File: src/rtl/access_sequencer.sv
// Security-system sequencer: selects the VGA source, gates the door motor and
// enforces a lockout after repeated failed camera/PIN attempts.
module access_sequencer #(
  parameter int unsigned DEBOUNCE_CYCLES = 1_000_000,
  parameter int unsigned OPEN_CYCLES     = 250_000_000,
  parameter int unsigned LOCK_CYCLES     = 1_500_000_000,
  parameter int unsigned MAX_FAILS       = 3
) (
  input  logic        CLOCK_50,
  input  logic        KEY0,
  input  logic        gui_req_n,
  input  logic        unlock,
  input  logic        cam_done,
  input  logic [31:0] ts_cmd,
  output logic        gui_select,
  output logic        motor_open,
  output logic        lockout,
  output logic [2:0]  fail_cnt,
  output logic [2:0]  state_code,
  output logic [2:0]  in_c_sig
);

  localparam int unsigned TMR_MAX = (OPEN_CYCLES > LOCK_CYCLES) ? OPEN_CYCLES : LOCK_CYCLES;
  localparam int unsigned TW      = $clog2(TMR_MAX + 1);
  localparam int unsigned DW      = $clog2(DEBOUNCE_CYCLES + 1);

  typedef enum logic [2:0] {
    ST_CAM  = 3'd0,
    ST_GUI  = 3'd1,
    ST_OPEN = 3'd2,
    ST_LOCK = 3'd3
  } state_t;

  state_t          r_state;
  logic [TW-1:0]   r_tmr;
  logic            r_req_s1, r_req_s2, r_db, r_press;
  logic [DW-1:0]   r_db_cnt;
  logic            r_cam_prev, r_evt_cam, r_evt_unlock;
  logic [2:0]      r_ts_prev, r_evt_ts;
  logic [2:0]      w_fail_inc;
  logic            w_fail_max;
  logic            w_unused_ts;

  assign w_unused_ts = ^{ts_cmd[31:7], ts_cmd[3:0]};

  // Button sync + debounce; sync chain idles at the released (high) level.
  always_ff @(posedge CLOCK_50) begin
    if (!KEY0) begin
      r_req_s1 <= 1'b1;
      r_req_s2 <= 1'b1;
      r_db     <= 1'b1;
      r_db_cnt <= '0;
      r_press  <= 1'b0;
    end else begin
      r_req_s1 <= gui_req_n;
      r_req_s2 <= r_req_s1;
      r_press  <= 1'b0;
      if (r_req_s2 == r_db) begin
        r_db_cnt <= '0;
      end else if (r_db_cnt == DW'(DEBOUNCE_CYCLES - 1)) begin
        r_db     <= r_req_s2;
        r_db_cnt <= '0;
        r_press  <= ~r_req_s2;
      end else begin
        r_db_cnt <= r_db_cnt + DW'(1);
      end
    end
  end

  // Rising-edge events, registered so they act one cycle after sampling.
  always_ff @(posedge CLOCK_50) begin
    if (!KEY0) begin
      r_cam_prev   <= 1'b0;
      r_evt_cam    <= 1'b0;
      r_evt_unlock <= 1'b0;
      r_ts_prev    <= 3'd0;
      r_evt_ts     <= 3'd0;
    end else begin
      r_cam_prev   <= cam_done;
      r_evt_cam    <= cam_done & ~r_cam_prev;
      r_evt_unlock <= unlock;
      r_ts_prev    <= ts_cmd[6:4];
      r_evt_ts     <= ts_cmd[6:4] & ~r_ts_prev;
    end
  end

  assign w_fail_inc = (fail_cnt < 3'(MAX_FAILS)) ? fail_cnt + 3'd1 : fail_cnt;
  assign w_fail_max = (w_fail_inc == 3'(MAX_FAILS));

  always_ff @(posedge CLOCK_50) begin
    if (!KEY0) begin
      r_state    <= ST_CAM;
      r_tmr      <= '0;
      gui_select <= 1'b0;
      motor_open <= 1'b0;
      lockout    <= 1'b0;
      fail_cnt   <= 3'd0;
    end else begin
      case (r_state)
        ST_CAM: begin
          gui_select <= 1'b0;
          motor_open <= 1'b0;
          lockout    <= 1'b0;
          if (r_evt_cam) begin
            if (r_evt_unlock) begin
              r_state    <= ST_OPEN;
              r_tmr      <= TW'(OPEN_CYCLES - 1);
              motor_open <= 1'b1;
              fail_cnt   <= 3'd0;
            end else begin
              fail_cnt <= w_fail_inc;
              if (w_fail_max) begin
                r_state <= ST_LOCK;
                r_tmr   <= TW'(LOCK_CYCLES - 1);
                lockout <= 1'b1;
              end
            end
          end else if (r_press) begin
            r_state    <= ST_GUI;
            gui_select <= 1'b1;
          end
        end
        ST_GUI: begin
          if (r_evt_ts[1]) begin
            r_state    <= ST_OPEN;
            r_tmr      <= TW'(OPEN_CYCLES - 1);
            motor_open <= 1'b1;
            gui_select <= 1'b0;
            fail_cnt   <= 3'd0;
          end else if (r_evt_ts[2]) begin
            fail_cnt <= w_fail_inc;
            if (w_fail_max) begin
              r_state    <= ST_LOCK;
              r_tmr      <= TW'(LOCK_CYCLES - 1);
              lockout    <= 1'b1;
              gui_select <= 1'b0;
            end
          end else if (r_evt_ts[0]) begin
            r_state    <= ST_CAM;
            gui_select <= 1'b0;
          end
        end
        ST_OPEN: begin
          if (r_tmr == '0) begin
            r_state    <= ST_CAM;
            motor_open <= 1'b0;
          end else begin
            r_tmr <= r_tmr - TW'(1);
          end
        end
        ST_LOCK: begin
          if (r_tmr == '0) begin
            r_state  <= ST_CAM;
            lockout  <= 1'b0;
            fail_cnt <= 3'd0;
          end else begin
            r_tmr <= r_tmr - TW'(1);
          end
        end
        default: begin
          r_state    <= ST_CAM;
          gui_select <= 1'b0;
          motor_open <= 1'b0;
          lockout    <= 1'b0;
        end
      endcase
    end
  end

  assign state_code = r_state;
  assign in_c_sig   = {cam_done, unlock, gui_select};

endmodule

File: config.mk
export PLATFORM = asap7
export DESIGN_NAME = access_sequencer
export DESIGN_NICKNAME = d
export VERILOG_FILES = /design/src/rtl/access_sequencer.sv
export SDC_FILE = /design/constraint.sdc
export NUM_CORES = 1
export LEC_CHECK = 0
export ABC_AREA = 1
export BUFFER_PORTS_ARGS = -buffer_cell BUFx4_ASAP7_75t_R
export CAP_MARGIN = 10
export CORE_MARGIN = 1.5
export CORE_UTILIZATION = 60
export CORNER = BC
export CTS_BUF_LIST = BUFx2_ASAP7_75t_R BUFx4_ASAP7_75t_R BUFx8_ASAP7_75t_R
export CTS_CLUSTER_SIZE = 12
export DETAILED_ROUTE_END_ITERATION = 10
export PLACE_DENSITY = 0.82
export SETUP_SLACK_MARGIN = 50.0
export SLEW_MARGIN = 15
export SYNTH_ARGS = -nofsm -noshare
export SYNTH_HDL_FRONTEND = slang
export SYNTH_SLANG_ARGS = --single-unit
File: constraint.sdc
# times in ps, capacitances in fF
create_clock -name CLOCK_50 -period 580 [get_ports CLOCK_50]
set_input_delay 87 -clock CLOCK_50 [delete_from_list [all_inputs] [get_ports CLOCK_50]]
set_output_delay 87 -clock CLOCK_50 [all_outputs]
set_load 1 [all_outputs]
Word-level counts from Yosys, hierarchy flattened
Cells that the tools add are included.
{ "word_totals": {"ff_bits": 73, "input_bits": 37, "output_inout_bits": 12, "word_cells": 105} }
{ "classes": {"add_sub_neg": 3, "n_lt_le_gt_ge": 1, "eq_ne": 19, "mux": 41, "bitwise_logic": 11, "reduce_logical": 14} }
{ "ops": {"columns": ["cell", "count"], "rows": [
  ["$mux W31", 6],
  ["$pmux W31 S3", 1],
  ["$mux W3", 13],
  ["$logic_not A31 Y1", 1],
  ["$sub A31 B1 Y31 const B", 1],
  ["$add A20 B1 Y20 const B", 1],
  ["$eq A20 B20 Y1 const B", 1],
  ["$pmux W3 S3", 2],
  ["$mux W1", 16],
  ["$ne A2 B2 Y1 const B", 8],
  ["$eq A3 B2 Y1 const B", 3],
  ["$reduce_and A3 Y1", 3],
  ["$ne A4 B4 Y1 const B", 2],
  ["$not A1 Y1", 8],
  ["$pmux W1 S4", 2],
  ["$reduce_and A4 Y1", 2],
  ["$ne A3 B3 Y1 const B", 2],
  ["$reduce_bool A3 Y1", 2],
  ["$reduce_or A3 Y1", 2],
  ["$reduce_and A5 Y1", 1],
  ["$add A3 B1 Y3 const B", 1],
  ["$and A3 B3 Y3", 1],
  ["$eq A3 B1 Y1 const B", 1],
  ["$logic_not A3 Y1", 1],
  ["8 further kinds", 8]
]} }

Depth between registers and ports, before layout
Gate-level depths: netlist (run 1).
{ "logic_depth": {"ltp_word": 7, "depth_mapped": 11, "mapped_depth_nobuf": 10} }

Worst setup path before layout (run 1)
OpenSTA, ideal clock, no wires.
{ "synth_timing": {"path_kind": "register to register", "startpoint": "register r_tmr[12]", "endpoint": "register r_tmr[19]", "setup_time_ps": 15.3, "t_arrival_ps": 216.9, "required_ps": 564.7, "path_slack_ps": 347.8, "stages_incl_launch_ff": 10, "path_buffers": 1, "period_less_slack_ps": 232.2, "cell_sequence": "DFFHQNx1 -> NAND2x1 -> NOR2x1 -> NAND2x2 -> NOR2x2 -> NAND2x2 -> OAI21x1 -> BUFx6f -> AO21x1 -> NOR2x2"} }
{ "synth_between": {"elab_chain_len": 3} }
{ "synth_rtl": {"columns": ["item", "line_no", "text"], "rows": [
  ["start, declared", "35", "logic [TW-1:0] r_tmr;"],
  ["start signal, assigned", "107", "r_tmr <= TW'(OPEN_CYCLES - 1);"],
  ["start signal, assigned", "114", "r_tmr <= TW'(LOCK_CYCLES - 1);"],
  ["start signal, assigned", "126", "r_tmr <= TW'(OPEN_CYCLES - 1);"],
  ["$sub A31 B1 Y31 or $logic_not A31 Y1 (tied branches)", null, null],
  ["$mux W31 or $ne A2 B2 Y1 (tied branches)", null, null],
  ["$pmux W31 S3 or $reduce_and A4 Y1 (tied branches)", null, null]
]} }
Parallel ways exist; a longest one is shown, timed or not. The select of a mux whose other input is x is not followed.
A chain may end at the register's enable or synchronous reset.

Worst setup path in the final report (run 1)
{ "layout_timing": {"startpoint": "register r_state[1] (netlist: state_code[1])", "endpoint": "output port state_code[1]"} }
{ "layout_rtl": {"columns": ["item", "line_no", "text"], "rows": [
  ["start, declared", "34", "state_t r_state;"],
  ["start signal, assigned", "92", "r_state <= ST_CAM;"],
  ["start signal, assigned", "106", "r_state <= ST_OPEN;"],
  ["start signal, assigned", "113", "r_state <= ST_LOCK;"],
  ["end, declared", "19", "output logic [2:0] state_code,"]
]} }
No word-level cell between the ends.

==> out/results.tsv, run 1 <==
metric	value	unit
critPathKind	reg2out	
gp_congestion	0.574	
cts_hold_buf	0	
hold_viol_final	0	
postCtsSetupRepairBufs	0	
num_rows	40	
required	493	ps
dieHeight	14.0	um
syn_area	72.2	sq um
slowest_delay	107	ps
crit_family	buffers and inverters	
hold_ws	31.0	ps
grt_start_max_net_pins	36	
sw_frac_of_total	0.488	
power_frac_clock	0.121	
dr.pass1.iters	3	
crit_chain	INVx2 > BUFx3 > BUFx4	
syn_inst	616	
p_sw	512	uW
post-dp-hpwl	892	um
pwr_density_cell	13800	nW/um^2
grt_use_total	0.0783	
start_util	0.613	
fin_ws	194	ps
fin_crit	386	ps
crit_buf_inv	3	
start_kind	flip-flop	
h-tree-depth	3	
final_antenna_net_count	0	
dieArea	195	sq um
tritoncts	built	
drtIter0Drc	85	
overflow	0	
synthDistinctLibCells	31	
fin_tns_setup	0	ps
clock-root-buffer	BUFx4	
core_area	118	sq um
synth_seq_cells	72	
cpMaxStageDelayCell	DFFHQNx1	
via_count	4701	
cts_buffers	9	
preCtsSetupSlack	246	ps
layout.nets	660	
clk_path_buf_depth	2	
die_x	14.0	um
ir_drop	0.00734	V
vias_per_cell	6.64	
pin_count	49	
finalClockSkew	3.05	ps
finalSetupViolCount	0	
syn_to_final_growth	5.31	%
wirelength	1210	um
total_power	1050	uW
internal_power	538	uW
path_clk_slew	20	ps
tightest_slew	240	ps
grt_pass1_vias	4534	
grt_pass1_wl	2020	um
fmax	2590	MHz
wl_per_cell	1.71	um
pwr-share-comb	0.588	
worstHoldPathType	reg2reg	
clk_latency	48	ps
critPathMaxFanout	23	
drc	0	
rsz0062_at_grt	no	
cp-end-kind	output pin	
p_leak	0.0465	uW
synth_area_per_cell	0.117	sq um
ys_seq_area_frac	0.291	
slew_viol_final	0	
cts.repair.resized	0	
fillCellCount	622	
relSlewSlack	0.249	
syn_nets	653	
cts_sinks	72	
status	completed	
maxCapViolCount	0	
n_antenna_cell	0	
ys_warn_count	1	
cp.arrival	299	ps
drive_above_1_share	0.183	
pwr-share-seq	0.291	
port_buffers	18	
finalCritPeriodShare	0.666	
-- state kept, by name, indices dropped and copies added (netlist names) --
| name | count |
|---|---|
| r_cam_prev | 1 |
| r_ts_prev | 3 |
| state_code | 2 |
| r_evt_cam | 1 |
| r_evt_ts | 3 |
| fail_cnt | 3 |
| r_req_s1 | 1 |
| r_db | 1 |
| r_req_s2 | 1 |
| r_evt_unlock | 1 |
| lockout | 1 |
| r_press | 1 |
| gui_select | 1 |
| r_tmr | 31 |
| r_db_cnt | 20 |
| motor_open | 1 |
-- power groups by stage --
stage	logic [uW]	registers, uW	clock network (uW)
2_1_floorplan	582	297	0
3_3_place_gp	610	312	0
3_5_place_dp	616	313	0
4_1_cts	618	306	128
5_1_grt	647	309	134
6_report	618	306	127
-- path summary, 6_finish.rpt --
kind,startpoint,to,slack [ps],depth (start not counted)
worst min-delay path,r_req_s1,r_req_s2,31,1
worst max-delay path,state_code[1],state_code[1],194,3
worst max register to register,state_code[1],r_tmr[11],242,6
worst min register to register,r_req_s1,r_req_s2,31,1
-- layer usage --
layer  vias up  wire, um  global-route usage
M7           -         0                   0
M6           0         0                   0
M5           0        17              0.0189
M4          15        95              0.0249
M3         180       609               0.161
M2        2534       486               0.174
M1        1972         -                   -
-- final cells by class --
| cell class | instances | area [sq um] | share of cell area |
|---|---|---|---|
| multi-input cells | 454 | 46.2 | 0.607 |
| flip-flops and latches | 72 | 21.0 | 0.276 |
| inverters | 66 | 2.96 | 0.0389 |
| well taps | 80 | 2.33 | 0.0307 |
| repair buffers | 19 | 1.92 | 0.0253 |
| clock buffers | 10 | 1.09 | 0.0144 |
| clock inverters | 6 | 0.525 | 0.00690 |
| tie cells | 1 | 0.0437 | 0.000575 |
-- metrics by stage --
| stage | cells | utilization | area, sq um |
|---|---|---|---|
| after floorplan | 616 | - | 72.2 |
| after global placement | 692 | 0.632 | 74.4 |
| after detailed placement | 692 | 0.632 | 74.4 |
| after CTS | 708 | 0.646 | 76.0 |
| after global routing | 708 | 0.646 | 76.0 |
| final | 708 | 0.646 | 76.0 |
-- cells in the mapped netlist, drive strengths merged --
cell type / number / area, sq um
NOR2: 114 / 10.4
NAND2: 108 / 9.68
DFFHQN: 72 / 21.0
INV: 66 / 2.96
AO21: 41 / 3.59
AOI21: 33 / 3.85
OAI21: 33 / 3.85
AND2: 32 / 2.89
BUF: 23 / 2.04
AND3: 21 / 1.84
NAND3: 14 / 2.25
XOR2: 14 / 2.25
OA21: 10 / 1.02
AOI211: 6 / 1.05
OR4: 6 / 0.612
XNOR2: 6 / 0.962
AND4: 5 / 0.510
NOR3: 4 / 0.642
OR2: 3 / 0.262
OAI22: 2 / 0.292
AO32: 1 / 0.117
OR3: 1 / 0.0875
TIELO: 1 / 0.0437
-- layout by cell type (no fill, tap or decap) --
cell	synthesis	final
NAND2x1	104	104
OAI21x1	33	33
BUFx4	0	27
AND2x2	31	31
INVx5	0	2
INVx4	1	2
INVx2	2	4
AND3x1	21	21
OR4x1	6	6
BUFx8	0	1
OAI22x1	2	2
INVx6	0	1
DFFHQNx1	72	72
TIELOx1	1	1
AND4x1	5	5
AO21x1	41	41
AOI211x1	6	6
XNOR2x2	6	6
AO32x1	1	1
NOR2x2	8	8
AOI21x1	33	33
BUFx3	4	1
XOR2x2	14	14
AND2x6	1	1
OA21x2	10	10
INVx1	63	63
OR3x1	1	1
OR2x2	3	3
NAND2x2	4	4
NOR3x1	4	4
NOR2x1	106	106
NAND3x1	14	14
-- cells by family (layout without fill, tap and decap cells) --
logic type      count (synthesis)  after routing  share of synthesized area
simple gates                  308            308                      0.404
compound gates                126            126                      0.191
buf+inv                        89            101                     0.0693
flops                          72             72                      0.291
xor+xnor                       20             20                     0.0444
other cells                     1              1                   0.000606
Power figures use the tool's default switching activity.
==> inputs of run 2 (changes only) <==
--- a/config.mk
+++ b/config.mk
@@ -5,16 +5,16 @@
 export SDC_FILE = /design/constraint.sdc
 export NUM_CORES = 1
 export LEC_CHECK = 0
-export ABC_AREA = 1
+export ABC_AREA = 0
 export BUFFER_PORTS_ARGS = -buffer_cell BUFx4_ASAP7_75t_R
 export CAP_MARGIN = 10
 export CORE_MARGIN = 1.5
-export CORE_UTILIZATION = 60
+export CORE_UTILIZATION = 55
 export CORNER = BC
 export CTS_BUF_LIST = BUFx2_ASAP7_75t_R BUFx4_ASAP7_75t_R BUFx8_ASAP7_75t_R
 export CTS_CLUSTER_SIZE = 12
 export DETAILED_ROUTE_END_ITERATION = 10
-export PLACE_DENSITY = 0.82
+export PLACE_DENSITY = 0.8
 export SETUP_SLACK_MARGIN = 50.0
 export SLEW_MARGIN = 15
 export SYNTH_ARGS = -nofsm -noshare
==> constraint.sdc (replaced) <==
# times in ps, capacitances in fF
create_clock -name CLOCK_50 -period 335 [get_ports CLOCK_50]
set_input_delay 50.25 -clock CLOCK_50 [delete_from_list [all_inputs] [get_ports CLOCK_50]]
set_output_delay 50.25 -clock CLOCK_50 [all_outputs]
set_load 1 [all_outputs]
==> run 2 against run 1 <==
  * Final area down 17%
  * Die area down 9.9%
  * Critical path type unchanged
  * Via count fell by 11%
  * Routed wire length decreased by 11%
  * Synthesized cell count down 26%
  * Largest power group unchanged
  * Utilization down 2.4 points
  * Power up 7.9%
  * Sequential share of layout area rose by 5.5 points
  * Worst setup slack got worse by 130 ps
  * Combinational power down 17%
==> out/results.tsv, run 2 <==
metric	value	unit
h-tree-depth	3	
grt.m4_usage	0.0310	
synth_top_area_frac	0.362	
fin_util	0.621	
vias_per_cell	7.64	
syn_nets	491	
layout_common_cells	DFFHQNx1 (72), AND3x1 (47), INVx1 (39)	
finalClockSkew	5.46	ps
path_clk_slew	33	ps
p_leak	0.0410	uW
ys_warn_count	1	
finalCritPeriodShare	0.816	
clk_latency	51	ps
cts_buffers	9	
reg_top3	r_tmr (31), r_db_cnt (20)	
synth_seq_cells	72	
wirelength	1070	um
core_area	102	sq um
grt_pass1_wl	1770	um
post-synth-top-count-cell	DFFHQNx1	
hold_end	r_evt_ts[0]	
regMostFlops	r_tmr	
cts_hold_buf	0	
drive_above_1_share	0.325	
clock-root-buffer	BUFx2	
hold_viol_final	0	
worstReg2RegEnd	r_db_cnt[19]	
rsz0062_at_grt	no	
async_reset_ff_frac	0	
fmax	3660	MHz
wl_per_cell	1.96	um
grt_busiest_layer	M2	
via_count	4184	
syn_inst	454	
cp.arrival	223	ps
worstHoldPathType	in2reg	
use_m3	0.149	
final_antenna_net_count	0	
grt_use_total	0.0754	
cts_sinks	72	
cp-end-kind	output pin	
dieArea	176	sq um
reg2reg_depth	6	
fin_tns_setup	0	ps
r2r_slack	62	ps
n_antenna_cell	0	
start_kind	flip-flop	
synth_commonest_cells	DFFHQNx1 (72), AND3x1 (47), INVx1 (39), NAND2x1 (33), AND2x2 (29)	
synth_top_area_cell	DFFHQNx1	
dieHeight	13.3	um
port_buffers	18	
status	completed	
tritoncts	built	
synth_area_leaders	DFFHQNx1 (36%), AND3x1 (7.1%), NAND2x1 (5.0%), OA21x2 (4.8%), AND2x2 (4.4%)	
largest_reg_flops	31	
synth_area_per_cell	0.128	sq um
multi_input_area	33.3	sq um
critPathMaxFanout	31	
drc	0	
pin_count	49	
drtIter0Drc	120	
clk_path_buf_depth	2	
layout.nets	506	
maxCapViolCount	0	
syn_area	57.9	sq um
hold_depth	2	
seqCellArea	21.0	sq um
rr_startpoint	r_db_cnt[0]	
hold_path.startpoint	ts_cmd[4]	
ys.flop_type	DFFHQNx1	
required	285	ps
gr-usage-m2	0.166	
fillCellCount	525	
ys_seq_area_frac	0.362	
synthDistinctLibCells	39	
critPathKind	reg2out	
post-dp-hpwl	751	um
num_rows	37	
slew_viol_final	0	
die_x	13.3	um
grt_start_max_net_pins	51	
hold_ws	12.1	ps
layout_commonest_cell	DFFHQNx1	
finalSetupViolCount	0	
syn_to_final_growth	9.31	%
start_util	0.568	
relSlewSlack	0.756	
overflow	0	
dr.pass1.iters	4	
pwr_density_cell	17900	nW/um^2
fin_crit	274	ps
gp_congestion	0.572	
grt_pass1_vias	3887	
ir_drop	0.00622	V
tightest_slew	78.1	ps
run 2: worst max path at each step:
stage / startpoint / end / slack, ps / cells past startpoint
floorplan: r_db_cnt[0] / r_db_cnt[19] / 73 / 6
global placement: r_tmr[0] / r_tmr[4] / 55 / 7
detailed placement: r_tmr[0] / r_tmr[4] / 50 / 7
CTS: r_tmr[0] / r_tmr[4] / 54 / 7
global route: r_db_cnt[0] / r_db_cnt[19] / 56 / 6
finish: state_code[1] / state_code[1] / 61 / 4
run 2: cells by family after synthesis:
| group | synth area share |
|---|---|
| simple gates | 0.296 |
| xor+xnor | 0.0471 |
| compound gates | 0.232 |
| other cells | 0.000755 |
| buf+inv | 0.0617 |
| flops | 0.362 |
run 2: metrics by stage:
step	cell area [sq um]	worst slack, ps	power, uW	std cells
after floorplan	57.9	72.7	880	454
after global placement	60.8	55.0	928	529
after detailed placement	60.8	50.4	934	529
after CTS	63.1	54.4	1130	545
after global routing	63.3	56.5	1170	548
final	63.3	61.5	1130	548
run 2: report_power, final:
part	leakage [uW]	internal, uW	switching [uW]
clock	0.000979	55.9	145
combinational	0.0283	264	248
sequential	0.0117	376	45.0
total	0.0410	696	438
run 2: what timing repair did:
action                                  4_1_cts  5_1_grt
gates resized for setup                       0        0
endpoints found under the setup margin        0        6
setup buffers                                 0        3
run 2: worst max-delay path, cell delays in order, from the launching register on:
cell and delay, ps:
DFFHQNx1 57, BUFx3 27, INVx1 21, BUFx6f 24, BUFx4 29
run 2: final cells by class:
cell class | count | area share
Clock buffer | 9 | 0.0104
Clock inverter | 7 | 0.0246
Inverter | 40 | 0.0279
Multi-Input combinational cell | 317 | 0.526
Sequential cell | 72 | 0.332
Tap cell | 74 | 0.0341
Tie cell | 1 | 0.000691
Timing Repair Buffer | 28 | 0.0447
run 2: routing by layer:
| metal | wire [um] | vias to the layer above |
|---|---|---|
| M7 | 0 | - |
| M6 | 0 | 0 |
| M5 | 23 | 0 |
| M4 | 107 | 33 |
| M3 | 529 | 225 |
| M2 | 412 | 2260 |
| M1 | - | 1666 |
==> inputs of run 3 (changes only) <==
--- a/config.mk
+++ b/config.mk
@@ -5,16 +5,16 @@
 export SDC_FILE = /design/constraint.sdc
 export NUM_CORES = 1
 export LEC_CHECK = 0
-export ABC_AREA = 0
+export ABC_AREA = 1
 export BUFFER_PORTS_ARGS = -buffer_cell BUFx4_ASAP7_75t_R
 export CAP_MARGIN = 10
 export CORE_MARGIN = 1.5
-export CORE_UTILIZATION = 55
+export CORE_UTILIZATION = 60
 export CORNER = BC
 export CTS_BUF_LIST = BUFx2_ASAP7_75t_R BUFx4_ASAP7_75t_R BUFx8_ASAP7_75t_R
 export CTS_CLUSTER_SIZE = 12
 export DETAILED_ROUTE_END_ITERATION = 10
-export PLACE_DENSITY = 0.8
+export PLACE_DENSITY = 0.82
 export SETUP_SLACK_MARGIN = 50.0
 export SLEW_MARGIN = 15
 export SYNTH_ARGS = -nofsm -noshare
==> constraint.sdc (replaced) <==
# times in ps, capacitances in fF
create_clock -name CLOCK_50 -period 280 [get_ports CLOCK_50]
set_input_delay 42 -clock CLOCK_50 [delete_from_list [all_inputs] [get_ports CLOCK_50]]
set_output_delay 42 -clock CLOCK_50 [all_outputs]
set_load 1 [all_outputs]
==> run 3 against run 2 <==
  * Worst setup slack got worse by 25 ps
  * Clock skew is 1.8 ps lower
  * Power grew 100%
  * Die area rose by 11%
  * Clock-buffer cell count stayed put
  * Final area up 27%
  * Clock power grew 36%
  * Combinational power rose to 2.8 times the previous value
  * Sequential share of layout area down 6.7 points
  * Global-route usage is 0.78 points higher
  * Routed wire length rose by 22%
  * Non-clock buffer count grew 20
==> out/results.tsv, run 3 (synthesis results as in run 1) <==
metric	value	unit
ir_drop	0.0158	V
multi_input_area	46.7	sq um
path_clk_slew	21	ps
wirelength	1310	um
syn_to_final_growth	11.1	%
reg_top3	r_tmr (31), r_db_cnt (20)	
fin_tns_setup	0	ps
n_antenna_cell	0	
p_leak	0.0510	uW
layout_commonest_cell	NOR2x1	
cts_buffers	9	
hold_viol_final	0	
regMostFlops	r_tmr	
num_rows	40	
start_util	0.613	
fillCellCount	568	
worstHoldPathType	in2reg	
gp_congestion	0.592	
h-tree-depth	3	
finalNonFillerCells	737	
status	completed	
drive_above_1_share	0.251	
finalCritPeriodShare	0.871	
cpMaxStageDelayCell	DFFHQNx1	
grt_pass1_wl	2140	um
fmax	4100	MHz
maxCapViolCount	0	
hold_depth	2	
placed_cell_area	75.1	sq um
port_buffers	18	
layout_common_cells	NOR2x1 (104), NAND2x1 (100), INVx1 (63)	
critPathMaxFanout	35	
critPathKind	reg2reg	
final_cell_area	80.3	sq um
required	321	ps
drc	0	
cp-end-kind	flip-flop	
relSlewSlack	0.763	
layout.nets	689	
pwr_density_cell	28900	nW/um^2
dr.pass1.iters	4	
placed_cells	698	
slew_viol_final	0	
reg2reg_depth	9	
cts_sinks	72	
slowest_delay	50	ps
dieHeight	14.0	um
via_count	4992	
final_antenna_net_count	0	
wl_per_cell	1.78	um
grt_pass1_vias	4711	
drtIter0Drc	52	
fin_crit	244	ps
pin_count	49	
die_x	14.0	um
clk_latency	50	ps
rsz0062_at_grt	yes	
seqCellArea	21.2	sq um
start_kind	flip-flop	
finalSetupViolCount	0	
clk_path_buf_depth	2	
overflow	0	
grt_use_total	0.0832	
dieArea	195	sq um
grt_start_max_net_pins	36	
crit_chain	NAND2x1 > NOR2x2 > NAND2x2 > NOR2x2 > NAND2x2 > OAI21x1 > BUFx8 > AO21x1 > NOR2x2	
post-dp-hpwl	944	um
finalClockSkew	3.68	ps
cts_hold_buf	0	
crit_top_cell	NOR2x2	
fin_util	0.681	
tightest_slew	75.9	ps
clock-root-buffer	BUFx4	
cp.arrival	285	ps
core_area	118	sq um
tritoncts	built	
largest_reg_flops	31	
vias_per_cell	6.77	
==> run 3: cell count changes in the layout (fill, tap and decap cells not counted), sizes merged, moves of 20 or more <==
cell	before	now
NOR2	5	114
NAND2	33	108
AND3	49	21
INV	43	70
AOI21	12	33
BUF	37	57
OA211	20	0
OAI21	13	33
==> run 3: path summary, 6_finish.rpt <==
| path | from | endpoint | slack, ps |
|---|---|---|---|
| setup / recovery | r_tmr[3] | r_tmr[24] | 36 |
| hold reg to reg | r_cam_prev | r_evt_cam | 31 |
| hold / removal | ts_cmd[5] | r_evt_ts[1] | 7 |
| setup reg to reg | r_tmr[3] | r_tmr[24] | 36 |
==> run 3: per-layer routing <==
metal  global-route usage  wire length, um  up-vias
M1                      -                -     2030
M2                  0.176              482     2701
M3                  0.183              703      221
M4                 0.0204               95       40
M5                 0.0204               29        0
M6                      0                0        0
M7                      0                0        -
==> run 3: area by class of cell <==
class / count / share of cell area
multi-input cells: 454 / 0.581
tie cells: 1 / 0.000545
inverters: 66 / 0.0369
well taps: 80 / 0.0291
flip-flops and latches: 72 / 0.264
clock inverters: 7 / 0.0171
clock buffers: 9 / 0.0114
repair buffers: 48 / 0.0596
==> run 3: critical path, delay by kind of cell (launching register included) <==
family / cells / cell delay, ps
buffers and inverters: 1 / 25
and+or+nand+nor: 6 / 95
DFF: 1 / 50
AOI/OAI and AO/OA: 2 / 40
==> run 3: repair_timing <==
action | 4_1_cts | 5_1_grt
resized for setup | 7 | 15
pin swaps | 1 | 3
setup endpoints to repair | 30 | 29
endpoints found under the hold margin | 0 | 0
setup buffers | 6 | 17
==> run 3: metrics by stage <==
step	setup WS, ps	power [uW]	hold slack (ps)
floorplan	50.0	1820	30.4
global placement	41.6	1910	31.2
detailed placement	38.5	1930	31.4
CTS	51.2	2230	5.46
global route	39.4	2390	4.21
finish	36.2	2320	6.95
==> run 3: power breakdown <==
group	internal (uW)	switching, uW
combinational	575	838
sequential	517	113
clock	98.9	175
total	1190	1130
